$ cat src/rtl/ah_func_ci_driver_pkg.sv
// ============================================================================
// Module : ah_func_ci_driver_pkg
// Brief  : Shared constants and FSM state type for the CI accumulation driver.
// Rev    : 1.0
// ============================================================================
`default_nettype none

package ah_func_ci_driver_pkg;

  localparam logic [31:0] c_float_zero      = 32'h0000_0000;
  localparam int          c_default_latency = 66;
  localparam int          c_default_lane_w  = 7;

  typedef enum logic [1:0] {
    ST_IDLE  = 2'd0,
    ST_RUN   = 2'd1,
    ST_DRAIN = 2'd2
  } state_t;

endpackage

`default_nettype wire

$ cat src/rtl/ah_func_ci_driver_if.sv
// ============================================================================
// Module : ah_func_ci_driver_if
// Brief  : Sample stream, function-unit operand bus and partial-sum stream.
// Rev    : 1.0
// ============================================================================
`default_nettype none

interface ah_func_ci_driver_if
  import ah_func_ci_driver_pkg::*;
#(
  parameter int LANE_W = c_default_lane_w
);

  logic              x_valid;
  logic              x_ready;
  logic [31:0]       x_data;

  logic              ci_clk_en;
  logic [31:0]       ci_dataa;
  logic [31:0]       ci_datab;
  logic [31:0]       ci_result;

  logic              out_valid;
  logic              out_ready;
  logic [31:0]       out_data;
  logic [LANE_W-1:0] out_lane;
  logic              out_last;

  modport master (
    input  x_valid, x_data, ci_result, out_ready,
    output x_ready, ci_clk_en, ci_dataa, ci_datab,
           out_valid, out_data, out_lane, out_last
  );

  modport slave (
    output x_valid, x_data, ci_result, out_ready,
    input  x_ready, ci_clk_en, ci_dataa, ci_datab,
           out_valid, out_data, out_lane, out_last
  );

endinterface

`default_nettype wire

$ cat src/rtl/ah_func_lane_tracker.sv
// ============================================================================
// Module : ah_func_lane_tracker
// Brief  : Pipeline slot counter, warm-up counter and per-lane emitted bitmap.
// Rev    : 1.0
// ============================================================================
`default_nettype none

module ah_func_lane_tracker
  import ah_func_ci_driver_pkg::*;
#(
  parameter int LATENCY = c_default_latency,
  parameter int LANE_W  = c_default_lane_w
) (
  input  logic              clk,
  input  logic              reset,
  input  logic              clear,
  input  logic              advance,
  input  logic              retire,
  output logic [LANE_W-1:0] slot,
  output logic              warm,
  output logic              warm_ending,
  output logic              cur_emitted,
  output logic              last_pending
);

  localparam int CNT_W = $clog2(LATENCY + 1);
  localparam logic [LANE_W-1:0] c_slot_max  = LANE_W'(LATENCY - 1);
  localparam logic [CNT_W-1:0]  c_lat       = CNT_W'(LATENCY);
  localparam logic [CNT_W-1:0]  c_lat_m1    = CNT_W'(LATENCY - 1);

  logic [LANE_W-1:0]  r_slot;
  logic [CNT_W-1:0]   r_warm_cnt;
  logic [LATENCY-1:0] r_emitted;
  logic [CNT_W-1:0]   w_pop;

  always_ff @(posedge clk or posedge reset) begin
    if (reset) begin
      r_slot     <= '0;
      r_warm_cnt <= '0;
      r_emitted  <= '0;
    end else if (clear) begin
      r_slot     <= '0;
      r_warm_cnt <= '0;
      r_emitted  <= '0;
    end else begin
      if (advance) begin
        r_slot <= (r_slot == c_slot_max) ? '0 : r_slot + 1'b1;
        if (r_warm_cnt != c_lat) begin
          r_warm_cnt <= r_warm_cnt + 1'b1;
        end
      end
      if (retire) begin
        r_emitted[r_slot] <= 1'b1;
      end
    end
  end

  always_comb begin
    w_pop = '0;
    for (int i = 0; i < LATENCY; i++) begin
      w_pop = w_pop + CNT_W'(r_emitted[i]);
    end
  end

  // warm_ending: the warm-up counter reaches LATENCY once this cycle's issue completes
  assign slot         = r_slot;
  assign warm         = (r_warm_cnt < c_lat);
  assign warm_ending  = (r_warm_cnt >= c_lat_m1);
  assign cur_emitted  = r_emitted[r_slot];
  assign last_pending = (w_pop == c_lat_m1);

endmodule

`default_nettype wire

$ cat src/rtl/ah_func_ci_driver.sv
// ============================================================================
// Module : ah_func_ci_driver
// Brief  : Streams samples through a fixed-latency CI unit with interleaved sums.
// Rev    : 1.0
// ============================================================================
`default_nettype none

module ah_func_ci_driver
  import ah_func_ci_driver_pkg::*;
#(
  parameter int LATENCY = c_default_latency,
  parameter int LANE_W  = c_default_lane_w
) (
  input  logic                      clk,
  input  logic                      reset,
  input  logic                      start,
  input  logic [31:0]               n_samples,
  output logic                      busy,
  output logic                      done,
  ah_func_ci_driver_if.master       bus
);

  state_t      r_state, w_state_nxt;
  logic [31:0] r_n;
  logic [31:0] r_count;
  logic [31:0] w_count_nxt;
  logic        r_done, w_done_nxt;

  logic        w_clear;
  logic        w_advance;
  logic        w_accept_x;
  logic        w_accept_out;

  logic [LANE_W-1:0] w_slot;
  logic        w_warm, w_warm_ending, w_cur_emitted, w_last_pending;

  logic        w_x_ready, w_clk_en, w_out_valid, w_out_last;
  logic [31:0] w_dataa, w_datab, w_out_data;
  logic [LANE_W-1:0] w_out_lane;

  ah_func_lane_tracker #(
    .LATENCY (LATENCY),
    .LANE_W  (LANE_W)
  ) u_tracker (
    .clk          (clk),
    .reset        (reset),
    .clear        (w_clear),
    .advance      (w_advance),
    .retire       (w_accept_out),
    .slot         (w_slot),
    .warm         (w_warm),
    .warm_ending  (w_warm_ending),
    .cur_emitted  (w_cur_emitted),
    .last_pending (w_last_pending)
  );

  always_ff @(posedge clk or posedge reset) begin
    if (reset) begin
      r_state <= ST_IDLE;
      r_n     <= '0;
      r_count <= '0;
      r_done  <= 1'b0;
    end else begin
      r_state <= w_state_nxt;
      r_done  <= w_done_nxt;
      if (w_clear) begin
        r_n     <= n_samples;
        r_count <= '0;
      end else begin
        r_count <= w_count_nxt;
      end
    end
  end

  always_comb begin
    w_state_nxt  = r_state;
    w_done_nxt   = 1'b0;
    w_clear      = 1'b0;
    w_accept_x   = 1'b0;
    w_accept_out = 1'b0;
    w_count_nxt  = r_count;
    w_x_ready    = 1'b0;
    w_clk_en     = 1'b0;
    w_dataa      = c_float_zero;
    w_datab      = c_float_zero;
    w_out_valid  = 1'b0;
    w_out_data   = c_float_zero;
    w_out_lane   = '0;
    w_out_last   = 1'b0;

    case (r_state)
      ST_IDLE: begin
        if (start) begin
          w_clear     = 1'b1;
          w_state_nxt = ST_RUN;
        end
      end

      ST_RUN: begin
        w_clk_en    = 1'b1;
        w_x_ready   = (r_count < r_n);
        w_accept_x  = bus.x_valid & w_x_ready;
        // A +0.0 bubble leaves the lane's partial sum unchanged since f(0)=0
        w_dataa     = w_accept_x ? bus.x_data : c_float_zero;
        w_datab     = w_warm ? c_float_zero : bus.ci_result;
        w_count_nxt = r_count + 32'(w_accept_x);
        if ((w_count_nxt == r_n) && w_warm_ending) begin
          w_state_nxt = ST_DRAIN;
        end
      end

      ST_DRAIN: begin
        w_clk_en     = 1'b1;
        w_out_valid  = ~w_cur_emitted;
        w_out_data   = bus.ci_result;
        w_out_lane   = w_slot;
        w_out_last   = w_out_valid & w_last_pending;
        w_accept_out = w_out_valid & bus.out_ready;
        // Unaccepted lanes recirculate and come back around LATENCY cycles later
        w_datab      = (w_cur_emitted | w_accept_out) ? c_float_zero : bus.ci_result;
        if (w_accept_out && w_last_pending) begin
          w_done_nxt  = 1'b1;
          w_state_nxt = ST_IDLE;
        end
      end

      default: begin
        w_state_nxt = ST_IDLE;
      end
    endcase
  end

  assign w_advance = (r_state != ST_IDLE);

  assign busy          = (r_state != ST_IDLE);
  assign done          = r_done;
  assign bus.x_ready   = w_x_ready;
  assign bus.ci_clk_en = w_clk_en;
  assign bus.ci_dataa  = w_dataa;
  assign bus.ci_datab  = w_datab;
  assign bus.out_valid = w_out_valid;
  assign bus.out_data  = w_out_data;
  assign bus.out_lane  = w_out_lane;
  assign bus.out_last  = w_out_last;

endmodule

`default_nettype wire

$ cat src/flat_wrapper.sv
// flat-port wrapper written by rule: the top's interface ports become plain ports
module ah_func_ci_driver_flat import ah_func_ci_driver_pkg::*;
#(
  parameter int LATENCY = c_default_latency,
  parameter int LANE_W  = c_default_lane_w
)
  (clk, reset, start, n_samples, busy, done, bus_x_valid, bus_x_data, bus_ci_result, bus_out_ready, bus_x_ready, bus_ci_clk_en, bus_ci_dataa, bus_ci_datab, bus_out_valid, bus_out_data, bus_out_lane, bus_out_last);
  ah_func_ci_driver_if #(.LANE_W(LANE_W)) bus_i ();
  input  logic clk;
  input  logic reset;
  input  logic start;
  input  logic [31:0] n_samples;
  output logic busy;
  output logic done;
  input wire logic [$bits(bus_i.x_valid)-1:0] bus_x_valid;
  input wire logic [$bits(bus_i.x_data)-1:0] bus_x_data;
  input wire logic [$bits(bus_i.ci_result)-1:0] bus_ci_result;
  input wire logic [$bits(bus_i.out_ready)-1:0] bus_out_ready;
  output wire logic [$bits(bus_i.x_ready)-1:0] bus_x_ready;
  output wire logic [$bits(bus_i.ci_clk_en)-1:0] bus_ci_clk_en;
  output wire logic [$bits(bus_i.ci_dataa)-1:0] bus_ci_dataa;
  output wire logic [$bits(bus_i.ci_datab)-1:0] bus_ci_datab;
  output wire logic [$bits(bus_i.out_valid)-1:0] bus_out_valid;
  output wire logic [$bits(bus_i.out_data)-1:0] bus_out_data;
  output wire logic [$bits(bus_i.out_lane)-1:0] bus_out_lane;
  output wire logic [$bits(bus_i.out_last)-1:0] bus_out_last;
  assign bus_i.x_valid = bus_x_valid;
  assign bus_i.x_data = bus_x_data;
  assign bus_i.ci_result = bus_ci_result;
  assign bus_i.out_ready = bus_out_ready;
  assign bus_x_ready = bus_i.x_ready;
  assign bus_ci_clk_en = bus_i.ci_clk_en;
  assign bus_ci_dataa = bus_i.ci_dataa;
  assign bus_ci_datab = bus_i.ci_datab;
  assign bus_out_valid = bus_i.out_valid;
  assign bus_out_data = bus_i.out_data;
  assign bus_out_lane = bus_i.out_lane;
  assign bus_out_last = bus_i.out_last;
  ah_func_ci_driver #(.LATENCY(LATENCY), .LANE_W(LANE_W)) u_core (.clk(clk), .reset(reset), .start(start), .n_samples(n_samples), .busy(busy), .done(done), .bus(bus_i));
endmodule
$ cat config.mk
export PLATFORM = asap7
export DESIGN_NAME = ah_func_ci_driver_flat
export DESIGN_NICKNAME = d
export VERILOG_FILES = /design/src/rtl/ah_func_ci_driver_pkg.sv /design/src/rtl/ah_func_ci_driver_if.sv /design/src/rtl/ah_func_lane_tracker.sv /design/src/rtl/ah_func_ci_driver.sv /design/src/flat_wrapper.sv
export SDC_FILE = /design/constraint.sdc
export NUM_CORES = 1
export LEC_CHECK = 0
export BUFFER_PORTS_ARGS = -buffer_cell BUFx2_ASAP7_75t_R
export CAP_MARGIN = 40
export CORE_MARGIN = 1
export CORE_UTILIZATION = 60
export CORNER = TC
export CTS_BUF_LIST = BUFx2_ASAP7_75t_R
export DETAILED_ROUTE_END_ITERATION = 16
export GPL_TIMING_DRIVEN = 0
export PLACE_DENSITY = 0.91
export SLEW_MARGIN = 40
export SYNTH_ARGS = -nofsm -noshare
export SYNTH_HDL_FRONTEND = slang
export SYNTH_SLANG_ARGS = --single-unit
$ cat constraint.sdc
# times in ps, capacitances in fF
create_clock -name clk -period 2200 [get_ports clk]
set_input_delay 550 -clock clk [delete_from_list [all_inputs] [get_ports clk]]
set_output_delay 550 -clock clk [all_outputs]
set_load 0.5 [all_outputs]
==> results of run 1 <==
-- registers in the layout (all words and copies together) (netlist names) --
signal	cells
u_core.u_tracker.r_emitted	66
u_core.r_count	32
u_core.r_n	32
u_core.u_tracker.r_warm_cnt	7
u_core.u_tracker.slot	7
u_core.r_state	2
u_core.done	1
-- worst min path at each step --
stage / endpoint / startpoint / cells after the start
after floorplan: u_core.r_count[22] / u_core.r_count[22] / 1
after global placement: u_core.r_count[14] / u_core.r_count[14] / 1
after detailed placement: u_core.r_count[22] / u_core.r_count[22] / 1
after CTS: u_core.r_count[22] / u_core.r_count[22] / 1
after global routing: u_core.r_count[22] / u_core.r_count[22] / 1
final: u_core.r_count[22] / u_core.r_count[22] / 1
-- kinds of logic after synthesis --
logic type / share of synthesized area
other: 0.000263
and+or+nand+nor: 0.260
AOI/OAI and AO/OA: 0.191
buffers and inverters: 0.0825
xor gates and xnor gates: 0.0618
DFF: 0.335
adders and majority gates: 0.0695
-- cell usage in the layout (no fill, tap or decap), types with 4 or more instances in the layout --
cell and n:
BUFx2_ASAP7_75t_R 310, INVx1_ASAP7_75t_R 170, DFFASRHQNx1_ASAP7_75t_R 147, TIEHIx1_ASAP7_75t_R 147, AND2x2_ASAP7_75t_R 105, NAND2x1_ASAP7_75t_R 103, AND3x1_ASAP7_75t_R 99, AO21x1_ASAP7_75t_R 82
OA21x2_ASAP7_75t_R 59, OR3x1_ASAP7_75t_R 58, FAx1_ASAP7_75t_R 54, OA211x2_ASAP7_75t_R 46, XNOR2x2_ASAP7_75t_R 37, AOI21x1_ASAP7_75t_R 37, NOR2x1_ASAP7_75t_R 31, OR4x1_ASAP7_75t_R 29
XOR2x2_ASAP7_75t_R 27, OR2x2_ASAP7_75t_R 26, OAI21x1_ASAP7_75t_R 24, AND4x1_ASAP7_75t_R 12, AO22x1_ASAP7_75t_R 9, OR5x1_ASAP7_75t_R 9, AO32x1_ASAP7_75t_R 8, INVx2_ASAP7_75t_R 6
MAJx2_ASAP7_75t_R 4, AO221x1_ASAP7_75t_R 4, OAI22x1_ASAP7_75t_R 4, BUFx16f_ASAP7_75t_R 4
-- power groups by stage --
| stage | sequential, mW | clock [mW] | combinational (mW) |
|---|---|---|---|
| 6_report | 0.0968 | 0.0392 | 0.218 |
| 5_1_grt | 0.0978 | 0.0416 | 0.225 |
| 4_1_cts | 0.0965 | 0.0393 | 0.215 |
| 3_5_place_dp | 0.0987 | 0 | 0.215 |
| 3_3_place_gp | 0.0986 | 0 | 0.211 |
| 2_1_floorplan | 0.0958 | 0 | 0.184 |
-- per-stage QoR --
step,instances,setup WS [ps]
floorplan,1438,879
global placement,1769,791
detailed placement,1773,780
CTS,1803,678
global route,1803,624
finish,1803,678
-- routing by layer --
layer,GRT usage,routed length (um)
M2,0.321,1160
M3,0.295,2020
M4,0.0443,734
M5,0.0420,186
M6,0,1
M7,0,0
-- area by class of cell --
type	count	area [um^2]
sequential	147	55.7
buffer	85	6.23
fill	1384	78.3
timing repair buffer	213	16.5
inverter	171	7.52
tie	147	6.43
clock buffer	18	1.31
clock inverter	12	0.875
tap	122	3.56
multi-input combinational	888	96.6
==> metrics.cfg, run 1 <==
[clocking]
clock-root-buffer = BUFx2_ASAP7_75t_R
post_cts_resize_count = 0
cts.hold.buffers_added = 0
clock_latency_ps = 88
htree_num_levels = 4
cts_tree = built
cts_inserted_buffers = 17
cts.clk_slew.worst_paths_ps = 41
clock_sinks = 147
clk_path_buf_depth = 2
cts_setup_buffers = 0

[job]
drv_cap = 0

[sta]
max_freq_mhz = 657
unrepaired_setup_endpoints_after_global_routing = no
final.setup_skew_ps = 9.38
holdWs_ps = 64.4
actual_slew_at_the_worst_max_slew_pin_ps = 110
timing.setup.tns_ps = 0
finalHoldViolations = 0
timing.final.setup_violations = 0
slew_headroom = 0.655
min_period_over_period = 0.692
timing_max_transition_violations_final = 0
final_period_minus_worst_setup_slack_ps = 1522

[floorplanning]
floorplan.die_area_um2 = 347
pin_count = 210
floorplan.core_area_um2 = 273
dieWidth_um = 18.6
core.rowCount = 61
die_height_um = 18.6
initial_core_util = 0.608

[power]
share_clk_of_total_power = 0.111
max-vdd-ir-drop_uv = 1610
seqPwrFrac = 0.274
static-leakage-power_nw = 159
p_per_area_nw_per_um2 = 1810
power_switching_mw = 0.160
power_mw = 0.353
switching_share = 0.451
comb_power_share = 0.615
internal-power_mw = 0.194

[critical_path]
timing.reg2reg.worst_path_depth = 21
criticalPathCategory = flip-flop to output port
crit_cells = 21
critPathMaxStageDelay_ps = 87
critical_path.top_delay_family = adder cells
startpoint_type = flip-flop
critPathSlowestCell = FAx1_ASAP7_75t_R
reg2reg_setup_slack_ps = 1299
critical_path_buf_inv_count = 8
critPathArrivalTime_ps = 972
crit_chain = INVx1 > FAx1 > FAx1 > INVx1 > FAx1 > FAx1 > INVx1 > FAx1 > INVx1 > FAx1 > INVx1 > FAx1 > INVx1 > FAx1 > INVx1 > AND2x2 > OA22x2 > OR4x1 > AO221x1 > NOR2x1 > BUFx2
crit-reg2reg-launch = u_core.u_tracker.r_emitted[1]
regToRegEndpoint = u_core.done
timing.critical_path.to_type = output port
startpoint = u_core.u_tracker.r_emitted[0]
crit_required_ps = 1650
crit_path_end = bus_out_last
crit_path_frequent_cell = FAx1_ASAP7_75t_R
cp_max_fo = 4

[global_routing]
groute.usage.overall = 0.143
vias_in_the_first_global_route = 12600
grt_max_degree = 37
global_route.overflow_total = 0
grt_pass1_wl_um = 6380

[drt]
pre_repair_dr_iteration_count = 4
wire_per_inst_um = 2.28
initial_drt_markers = 400
routed-via-count = 13500
antenna_left = 0
routed_via_density = 7.47
drc_errors = 0
routed_wl_um = 4100

[yosys]
yosysMostFrequentCell = INVx1_ASAP7_75t_R
syn_area_per_cell_um2 = 0.129
synth-async-reset-ratio = 1.00
postSynth.topFlopCell = DFFASRHQNx1_ASAP7_75t_R
mappedNetlistArea_um2 = 166
postSynthCellCount = 1292
yosys-top-cells-area = DFFASRHQNx1_ASAP7_75t_R, FAx1_ASAP7_75t_R, AND2x2_ASAP7_75t_R, NAND2x1_ASAP7_75t_R, AND3x1_ASAP7_75t_R
ys_ff_latch = 147
synth_commonest_cells = INVx1_ASAP7_75t_R, DFFASRHQNx1_ASAP7_75t_R, AND2x2_ASAP7_75t_R
ys_seq_area_frac = 0.335
synth.yosys.warnings = 1
synth_area_leader_cell = DFFASRHQNx1_ASAP7_75t_R
synth_cell_types = 37
synth_top_area_share = 0.335

[run_status]
outcome = finished, final reports clean

[placement]
placed_area_um2 = 193
place.port_buffers = 209
dp.final_hpwl_um = 3270
routabilityCongestion = 0.630

[layout]
diodes = 0
flow.area_growth_from_synthesis_pct = 17.3
design_area_um2 = 195
finish.net_count = 1825
final_core_utilization = 0.713
post_route_cells_drive_above_1_share = 0.381

[min_path]
hold_class = flip-flop to flip-flop

(Power assumes the default switching activity.)
==> inputs of run 2 (changes only) <==
ABC_AREA = 1   (was unset)
clock period = 1500 ps   (was 2200 ps; I/O delays follow)
==> metrics.cfg, run 2 <==
[placement]
place.port_buffers = 209  ; unchanged
dp.final_hpwl_um = 3490  ; was 3270 um
routabilityCongestion = 0.670  ; was 0.630

[power]
share_clk_of_total_power = 0.088  ; was 0.111
switching_share = 0.512  ; was 0.451
p_per_area_nw_per_um2 = 3590  ; was 1810 nW/um^2
power_switching_mw = 0.382  ; was 0.160 mW
seqPwrFrac = 0.189  ; was 0.274
internal-power_mw = 0.364  ; was 0.194 mW
static-leakage-power_nw = 154  ; was 159 nW
max-vdd-ir-drop_uv = 3220  ; was 1610 uV
comb_power_share = 0.724  ; was 0.615

[drt]
wire_per_inst_um = 2.32  ; was 2.28 um
initial_drt_markers = 445  ; was 400
pre_repair_dr_iteration_count = 4  ; unchanged
routed_via_density = 7.54  ; was 7.47
routed_wl_um = 4410  ; was 4100 um
antenna_left = 0  ; unchanged
drc_errors = 0  ; unchanged
routed-via-count = 14300  ; was 13500

[critical_path]
startpoint_type = flip-flop  ; unchanged
critPathMaxStageDelay_ps = 98  ; was 87 ps
crit-reg2reg-launch = u_core.u_tracker.r_emitted[0]  ; was u_core.u_tracker.r_emitted[1]
timing.critical_path.to_type = output port  ; unchanged
cp_max_fo = 4  ; unchanged
critPathArrivalTime_ps = 986  ; was 972 ps
crit_chain = INVx1 > FAx1 > FAx1 > INVx1 > FAx1 > FAx1 > FAx1 > FAx1 > INVx1 > FAx1 > FAx1 > XNOR2x2 > INVx1 > AND2x2 > AO21x1 > AND4x1 > AND2x2 > BUFx2  ; was INVx1 > FAx1 > FAx1 > INVx1 > FAx1 > FAx1 > INVx1 > FAx1 > INVx1 > FAx1 > INVx1 > FAx1 > INVx1 > FAx1 > INVx1 > AND2x2 > OA22x2 > OR4x1 > AO221x1 > NOR2x1 > BUFx2
startpoint = u_core.u_tracker.r_emitted[0]  ; unchanged
critPathSlowestCell = FAx1_ASAP7_75t_R  ; unchanged
crit_required_ps = 1125  ; was 1650 ps
criticalPathCategory = flip-flop to output port  ; unchanged
crit_path_frequent_cell = FAx1_ASAP7_75t_R  ; unchanged

[sta]
unrepaired_setup_endpoints_after_global_routing = no  ; unchanged
final_period_minus_worst_setup_slack_ps = 1361
min_period_over_period = 0.907
final.setup_skew_ps = 10.0  ; was 9.38 ps
slew_headroom = 0.643  ; was 0.655
timing.final.setup_violations = 0  ; unchanged
actual_slew_at_the_worst_max_slew_pin_ps = 114  ; was 110 ps
max_freq_mhz = 735
timing_max_transition_violations_final = 0  ; unchanged
timing.setup.tns_ps = 0  ; unchanged
finalHoldViolations = 0  ; unchanged

[yosys]
fraction_of_the_mapped_netlist_area_in_compound_gates = 0.196  ; was 0.191
synth_area_leader_cell = DFFASRHQNx1_ASAP7_75t_R  ; unchanged
synth_commonest_cells = INVx1_ASAP7_75t_R, DFFASRHQNx1_ASAP7_75t_R, NOR2x1_ASAP7_75t_R  ; was INVx1_ASAP7_75t_R, DFFASRHQNx1_ASAP7_75t_R, AND2x2_ASAP7_75t_R
ys_ff_latch = 147  ; unchanged
synth-async-reset-ratio = 1.00  ; unchanged
ys_seq_area_frac = 0.313  ; was 0.335
postSynthCellCount = 1380  ; was 1292
mappedNetlistArea_um2 = 178  ; was 166 um^2
postSynth.topFlopCell = DFFASRHQNx1_ASAP7_75t_R  ; unchanged
yosys-top-cells-area = DFFASRHQNx1_ASAP7_75t_R, AOI21x1_ASAP7_75t_R, NOR2x1_ASAP7_75t_R, FAx1_ASAP7_75t_R, INVx1_ASAP7_75t_R  ; was DFFASRHQNx1_ASAP7_75t_R, FAx1_ASAP7_75t_R, AND2x2_ASAP7_75t_R, NAND2x1_ASAP7_75t_R, AND3x1_ASAP7_75t_R
synth_comb_area_leader = simple AND/OR/NAND/NOR gates  ; unchanged
synthAdderAreaFrac = 0.0619  ; was 0.0695
yosysMostFrequentCell = INVx1_ASAP7_75t_R  ; unchanged
synth-xor-area-share = 0.0543  ; was 0.0618
synth_cell_types = 42  ; was 37
syn_area_per_cell_um2 = 0.129  ; about the same
yosys.area_share.simple = 0.282  ; was 0.260
synth_top_area_share = 0.313  ; was 0.335
synth.yosys.warnings = 1  ; unchanged

[layout]
diodes = 0  ; unchanged
flow.area_growth_from_synthesis_pct = 16.6  ; was 17.3%
largest_register_ff_count = 66  ; unchanged
finish.net_count = 1913  ; was 1825
post_route_cells_drive_above_1_share = 0.280  ; was 0.381
final_core_utilization = 0.712  ; was 0.713
top_regs = u_core.u_tracker.r_emitted (66), u_core.r_count (32), u_core.r_n (32)  ; unchanged
final_common_cell = BUFx2_ASAP7_75t_R  ; unchanged
largest_register = u_core.u_tracker.r_emitted  ; unchanged
mostFrequentLayoutCells = BUFx2_ASAP7_75t_R, INVx1_ASAP7_75t_R, DFFASRHQNx1_ASAP7_75t_R, TIEHIx1_ASAP7_75t_R, NOR2x1_ASAP7_75t_R  ; was BUFx2_ASAP7_75t_R, INVx1_ASAP7_75t_R, DFFASRHQNx1_ASAP7_75t_R, TIEHIx1_ASAP7_75t_R, AND2x2_ASAP7_75t_R

[clocking]
clk_path_buf_depth = 2  ; unchanged
cts_setup_buffers = 0  ; unchanged
cts_inserted_buffers = 17  ; unchanged
cts.hold.buffers_added = 0  ; unchanged
htree_num_levels = 4  ; unchanged
clock_sinks = 147  ; unchanged
clock_latency_ps = 90  ; was 88 ps
post_cts_resize_count = 0  ; unchanged
clock-root-buffer = BUFx2_ASAP7_75t_R  ; unchanged
cts_tree = built  ; unchanged
cts.clk_slew.worst_paths_ps = 42  ; was 41 ps

[floorplanning]
initial_core_util = 0.610  ; was 0.608
dieWidth_um = 19.2  ; was 18.6 um
core.rowCount = 63  ; was 61
pin_count = 210  ; unchanged
floorplan.die_area_um2 = 370  ; was 347 um^2
die_height_um = 19.2  ; was 18.6 um
floorplan.core_area_um2 = 292  ; was 273 um^2

[min_path]
hold_class = flip-flop to flip-flop  ; unchanged
min-delay-start = u_core.u_tracker.r_emitted[35]  ; was u_core.r_count[22]

[global_routing]
global_route.overflow_total = 0  ; unchanged
vias_in_the_first_global_route = 13200  ; was 12600
grt_pass1_wl_um = 6830  ; was 6380 um
grt_max_degree = 38  ; was 37
groute.usage.overall = 0.145  ; was 0.143

[run_status]
outcome = finished, final reports clean  ; unchanged

[job]
drv_cap = 0  ; unchanged

-- run 2: changes by cell type in the layout (fill, tap and decap cells not counted), sizes merged, moves of 20 or more --
cell   change
AND2      -53
AO21      -20
AO32      +21
AOI21     +72
INV       +62
NAND3     +22
NOR2     +107
OA21      -43
OA211     -43
OAI21     +23
OR2       -23
OR3       -41
OR4       +38
XNOR2     -21
-- run 2: per-stage QoR --
stage	cells	worst slack (ps)	total power [mW]	area, um^2	hold slack, ps
2_1_floorplan	1526	359	0.610	185	56.4
3_3_place_gp	1861	272	0.661	203	58.0
3_5_place_dp	1865	259	0.676	205	58.8
4_1_cts	1897	152	0.740	208	57.0
5_1_grt	1897	97.8	0.772	208	59.1
6_report	1897	139	0.746	208	56.6
-- run 2: cells by family after synthesis --
family	Yosys count
AO/OA/AOI/OAI	307
other	1
buffers and inverters	309
AND/OR/NAND/NOR	502
adder cells (fa/ha/maj)	54
XOR/XNOR	60
flip-flops	147
-- run 2: path summary, 6_finish.rpt --
check,cells past startpoint,end,slack [ps]
min in group asynchronous,2,u_core.r_count[23],290
worst max register to register,18,u_core.r_state[1],596
max in group asynchronous,6,u_core.r_n[3],1040
worst max-delay path,18,bus_out_last,139
worst min-delay path,1,u_core.u_tracker.r_emitted[35],57
worst min register to register,1,u_core.u_tracker.r_emitted[35],57
-- run 2: worst max-delay path, delay by kind of cell, from the launching register on --
kind / cells / cell delay (ps)
buf+inv: 5 / 108
compound gates: 1 / 18
flops: 1 / 74
xor+xnor: 1 / 40
simple gates: 3 / 89
fa+ha+maj: 8 / 565
-- run 2: layout make-up --
class,instances,area (um^2)
repair buffers,213,16.5
clock inverters,14,1.72
multi-input cells,923,106
tie cells,147,6.43
plain buffers,76,6.17
inverters,233,10.5
well taps,126,3.67
fillers,1405,84.3
flip-flops and latches,147,55.7
clock buffers,18,1.31
-- run 2: per-layer routing --
layer	part of all wire	wire length [um]	GRT usage	vias up
M7	0	0	0	-
M6	0	0	0	0
M5	0.031	136	0.0317	0
M4	0.18	783	0.0452	152
M3	0.50	2210	0.301	1469
M2	0.29	1280	0.333	7634
M1	-	-	-	5050
-- run 2: power groups by stage --
stage          Combinational, mW  Sequential [mW]  Clock [mW]
6_report                   0.540            0.141      0.0655
5_1_grt                    0.561            0.142      0.0690
4_1_cts                    0.535            0.140      0.0654
3_5_place_dp               0.532            0.143           0
3_3_place_gp               0.518            0.143           0
2_1_floorplan              0.471            0.139           0
==> inputs of run 3 (changes only) <==
PLACE_DENSITY = 0.85   (was 0.91)
==> metrics.cfg, run 3 (same netlist as run 2, synthesis figures left out) <==
[sta]
timing_max_transition_violations_final = 0  ; unchanged
finalHoldViolations = 0  ; unchanged
timing.final.setup_violations = 0  ; unchanged
actual_slew_at_the_worst_max_slew_pin_ps = 106  ; was 114 ps
slew_headroom = 0.668  ; was 0.643
final_period_minus_worst_setup_slack_ps = 1345  ; was 1361 ps
unrepaired_setup_endpoints_after_global_routing = no  ; unchanged
max_freq_mhz = 744  ; was 735 MHz
timing.setup.tns_ps = 0  ; unchanged
min_period_over_period = 0.897  ; was 0.907
final.setup_skew_ps = 10.1  ; was 10.0 ps

[critical_path]
crit-reg2reg-launch = u_core.u_tracker.r_emitted[1]  ; was u_core.u_tracker.r_emitted[0]
crit_chain = INVx1 > FAx1 > FAx1 > INVx1 > FAx1 > FAx1 > FAx1 > FAx1 > INVx1 > FAx1 > FAx1 > XNOR2x2 > INVx1 > AND2x2 > AO21x1 > AND4x1 > AND2x2 > BUFx2  ; unchanged
critical_path_buf_inv_count = 5  ; unchanged
crit_path_frequent_cell = FAx1_ASAP7_75t_R  ; unchanged
critPathMaxStageDelay_ps = 89  ; was 98 ps
criticalPathCategory = flip-flop to output port  ; unchanged
timing.critical_path.to_type = output port  ; unchanged
startpoint_type = flip-flop  ; unchanged
critPathArrivalTime_ps = 970  ; was 986 ps
crit_cells = 18  ; unchanged
critPathSlowestCell = FAx1_ASAP7_75t_R  ; unchanged
cp_max_fo = 4  ; unchanged
regToRegEndpoint = u_core.r_state[1]  ; unchanged
crit_path_end = bus_out_last  ; unchanged
crit_required_ps = 1125  ; about the same
reg2reg_setup_slack_ps = 613  ; was 596 ps
critical_path.top_delay_family = adder cells  ; unchanged
timing.reg2reg.worst_path_depth = 18  ; unchanged
startpoint = u_core.u_tracker.r_emitted[1]  ; was u_core.u_tracker.r_emitted[0]

[drt]
antenna_left = 0  ; unchanged
routed-via-count = 14300  ; about the same
initial_drt_markers = 429  ; was 445
routed_via_density = 7.55  ; was 7.54
wire_per_inst_um = 2.28  ; was 2.32 um
pre_repair_dr_iteration_count = 5  ; was 4
routed_wl_um = 4320  ; was 4410 um
drc_errors = 0  ; unchanged

[layout]
design_area_um2 = 207  ; was 208 um^2
diodes = 0  ; unchanged
final_common_cell = BUFx2_ASAP7_75t_R  ; unchanged
multi_input_gate_area_in_the_final_layout_um2 = 106  ; unchanged
seq_area_um2 = 55.7  ; unchanged
finish.net_count = 1913  ; unchanged
n_fill_cell = 1549  ; was 1405
post_route_cells_drive_above_1_share = 0.280  ; unchanged
mostFrequentLayoutCells = BUFx2_ASAP7_75t_R, INVx1_ASAP7_75t_R, DFFASRHQNx1_ASAP7_75t_R, TIEHIx1_ASAP7_75t_R, NOR2x1_ASAP7_75t_R  ; unchanged
flow.area_growth_from_synthesis_pct = 16.4  ; was 16.6%
largest_register = u_core.u_tracker.r_emitted  ; unchanged
largest_register_ff_count = 66  ; unchanged
top_regs = u_core.u_tracker.r_emitted (66), u_core.r_count (32), u_core.r_n (32)  ; unchanged

[placement]
routabilityCongestion = 0.647  ; was 0.670
placed_area_um2 = 205  ; unchanged
place.port_buffers = 209  ; unchanged
dp.final_hpwl_um = 3460  ; was 3490 um

[global_routing]
global_route.overflow_total = 0  ; unchanged
groute.usage.overall = 0.141  ; was 0.145
grt_pass1_wl_um = 6630  ; was 6830 um
vias_in_the_first_global_route = 12800  ; was 13200
grt_max_degree = 38  ; unchanged

[floorplanning]
die_height_um = 19.2  ; unchanged
core.rowCount = 63  ; unchanged
pin_count = 210  ; unchanged
floorplan.core_area_um2 = 292  ; unchanged
floorplan.die_area_um2 = 370  ; unchanged
dieWidth_um = 19.2  ; unchanged
initial_core_util = 0.610  ; unchanged

[clocking]
clock-root-buffer = BUFx2_ASAP7_75t_R  ; unchanged
cts.clk_slew.worst_paths_ps = 41  ; was 42 ps
cts.hold.buffers_added = 0  ; unchanged
cts_tree = built  ; unchanged
cts_inserted_buffers = 17  ; unchanged
clock_sinks = 147  ; unchanged
cts_setup_buffers = 0  ; unchanged
htree_num_levels = 4  ; unchanged
post_cts_resize_count = 0  ; unchanged
clock_latency_ps = 92  ; was 90 ps
clk_path_buf_depth = 2  ; unchanged

[run_status]
outcome = finished, final reports clean  ; unchanged

[power]
p_per_area_nw_per_um2 = 3560  ; was 3590 nW/um^2
max-vdd-ir-drop_uv = 3580  ; was 3220 uV
static-leakage-power_nw = 153  ; was 154 nW

[job]
drv_cap = 0  ; unchanged

[min_path]
hold_class = flip-flop to flip-flop  ; unchanged

run 3: how the worst min path moves through the flow:
stage | startpoint | cells past startpoint | slack (ps) | to
after floorplan | u_core.u_tracker.r_emitted[0] | 1 | 56 | u_core.u_tracker.r_emitted[0]
after global placement | u_core.u_tracker.r_emitted[35] | 1 | 58 | u_core.u_tracker.r_emitted[35]
after detailed placement | u_core.u_tracker.r_emitted[60] | 1 | 58 | u_core.u_tracker.r_emitted[60]
after CTS | u_core.u_tracker.r_emitted[60] | 1 | 57 | u_core.u_tracker.r_emitted[60]
after global routing | u_core.u_tracker.r_emitted[55] | 1 | 59 | u_core.u_tracker.r_emitted[55]
final | u_core.u_tracker.r_emitted[60] | 1 | 57 | u_core.u_tracker.r_emitted[60]
run 3: where the power goes:
part | switching (mW) | internal (mW) | leakage (nW)
sequential | 0.0277 | 0.112 | 22.9
combinational | 0.301 | 0.234 | 128
clock | 0.0462 | 0.0165 | 2.44
run 3: final cells by class:
cell class	count	area share
Inverter	233	0.0508
Tap cell	126	0.0177
Buffer	76	0.0297
Sequential cell	147	0.269
Clock inverter	13	0.00597
Multi-Input combinational cell	923	0.510
Clock buffer	19	0.00668
Timing Repair Buffer	213	0.0796
Tie cell	147	0.0310
run 3: layer usage:
layer  wire length, um  track usage  share of wire  vias up
M1                   -            -              -     5051
M2                1390        0.346           0.32     7741
M3                2050        0.278           0.47     1368
M4                 756       0.0404           0.18      153
M5                 121       0.0305          0.028        8
M6                   7            0         0.0016        2
M7                   1            0        0.00023        -
run 3: stage by stage:
step / hold slack (ps) / power, mW / std cells / util / worst slack [ps]
final: 57.0 / 0.738 / 1897 / 0.710 / 155
after detailed placement: 58.3 / 0.673 / 1865 / 0.701 / 259
after CTS: 56.9 / 0.733 / 1897 / 0.710 / 155
after floorplan: 56.4 / 0.610 / 1526 / - / 359
after global placement: 58.0 / 0.664 / 1861 / 0.697 / 272
after global routing: 58.7 / 0.766 / 1897 / 0.710 / 107
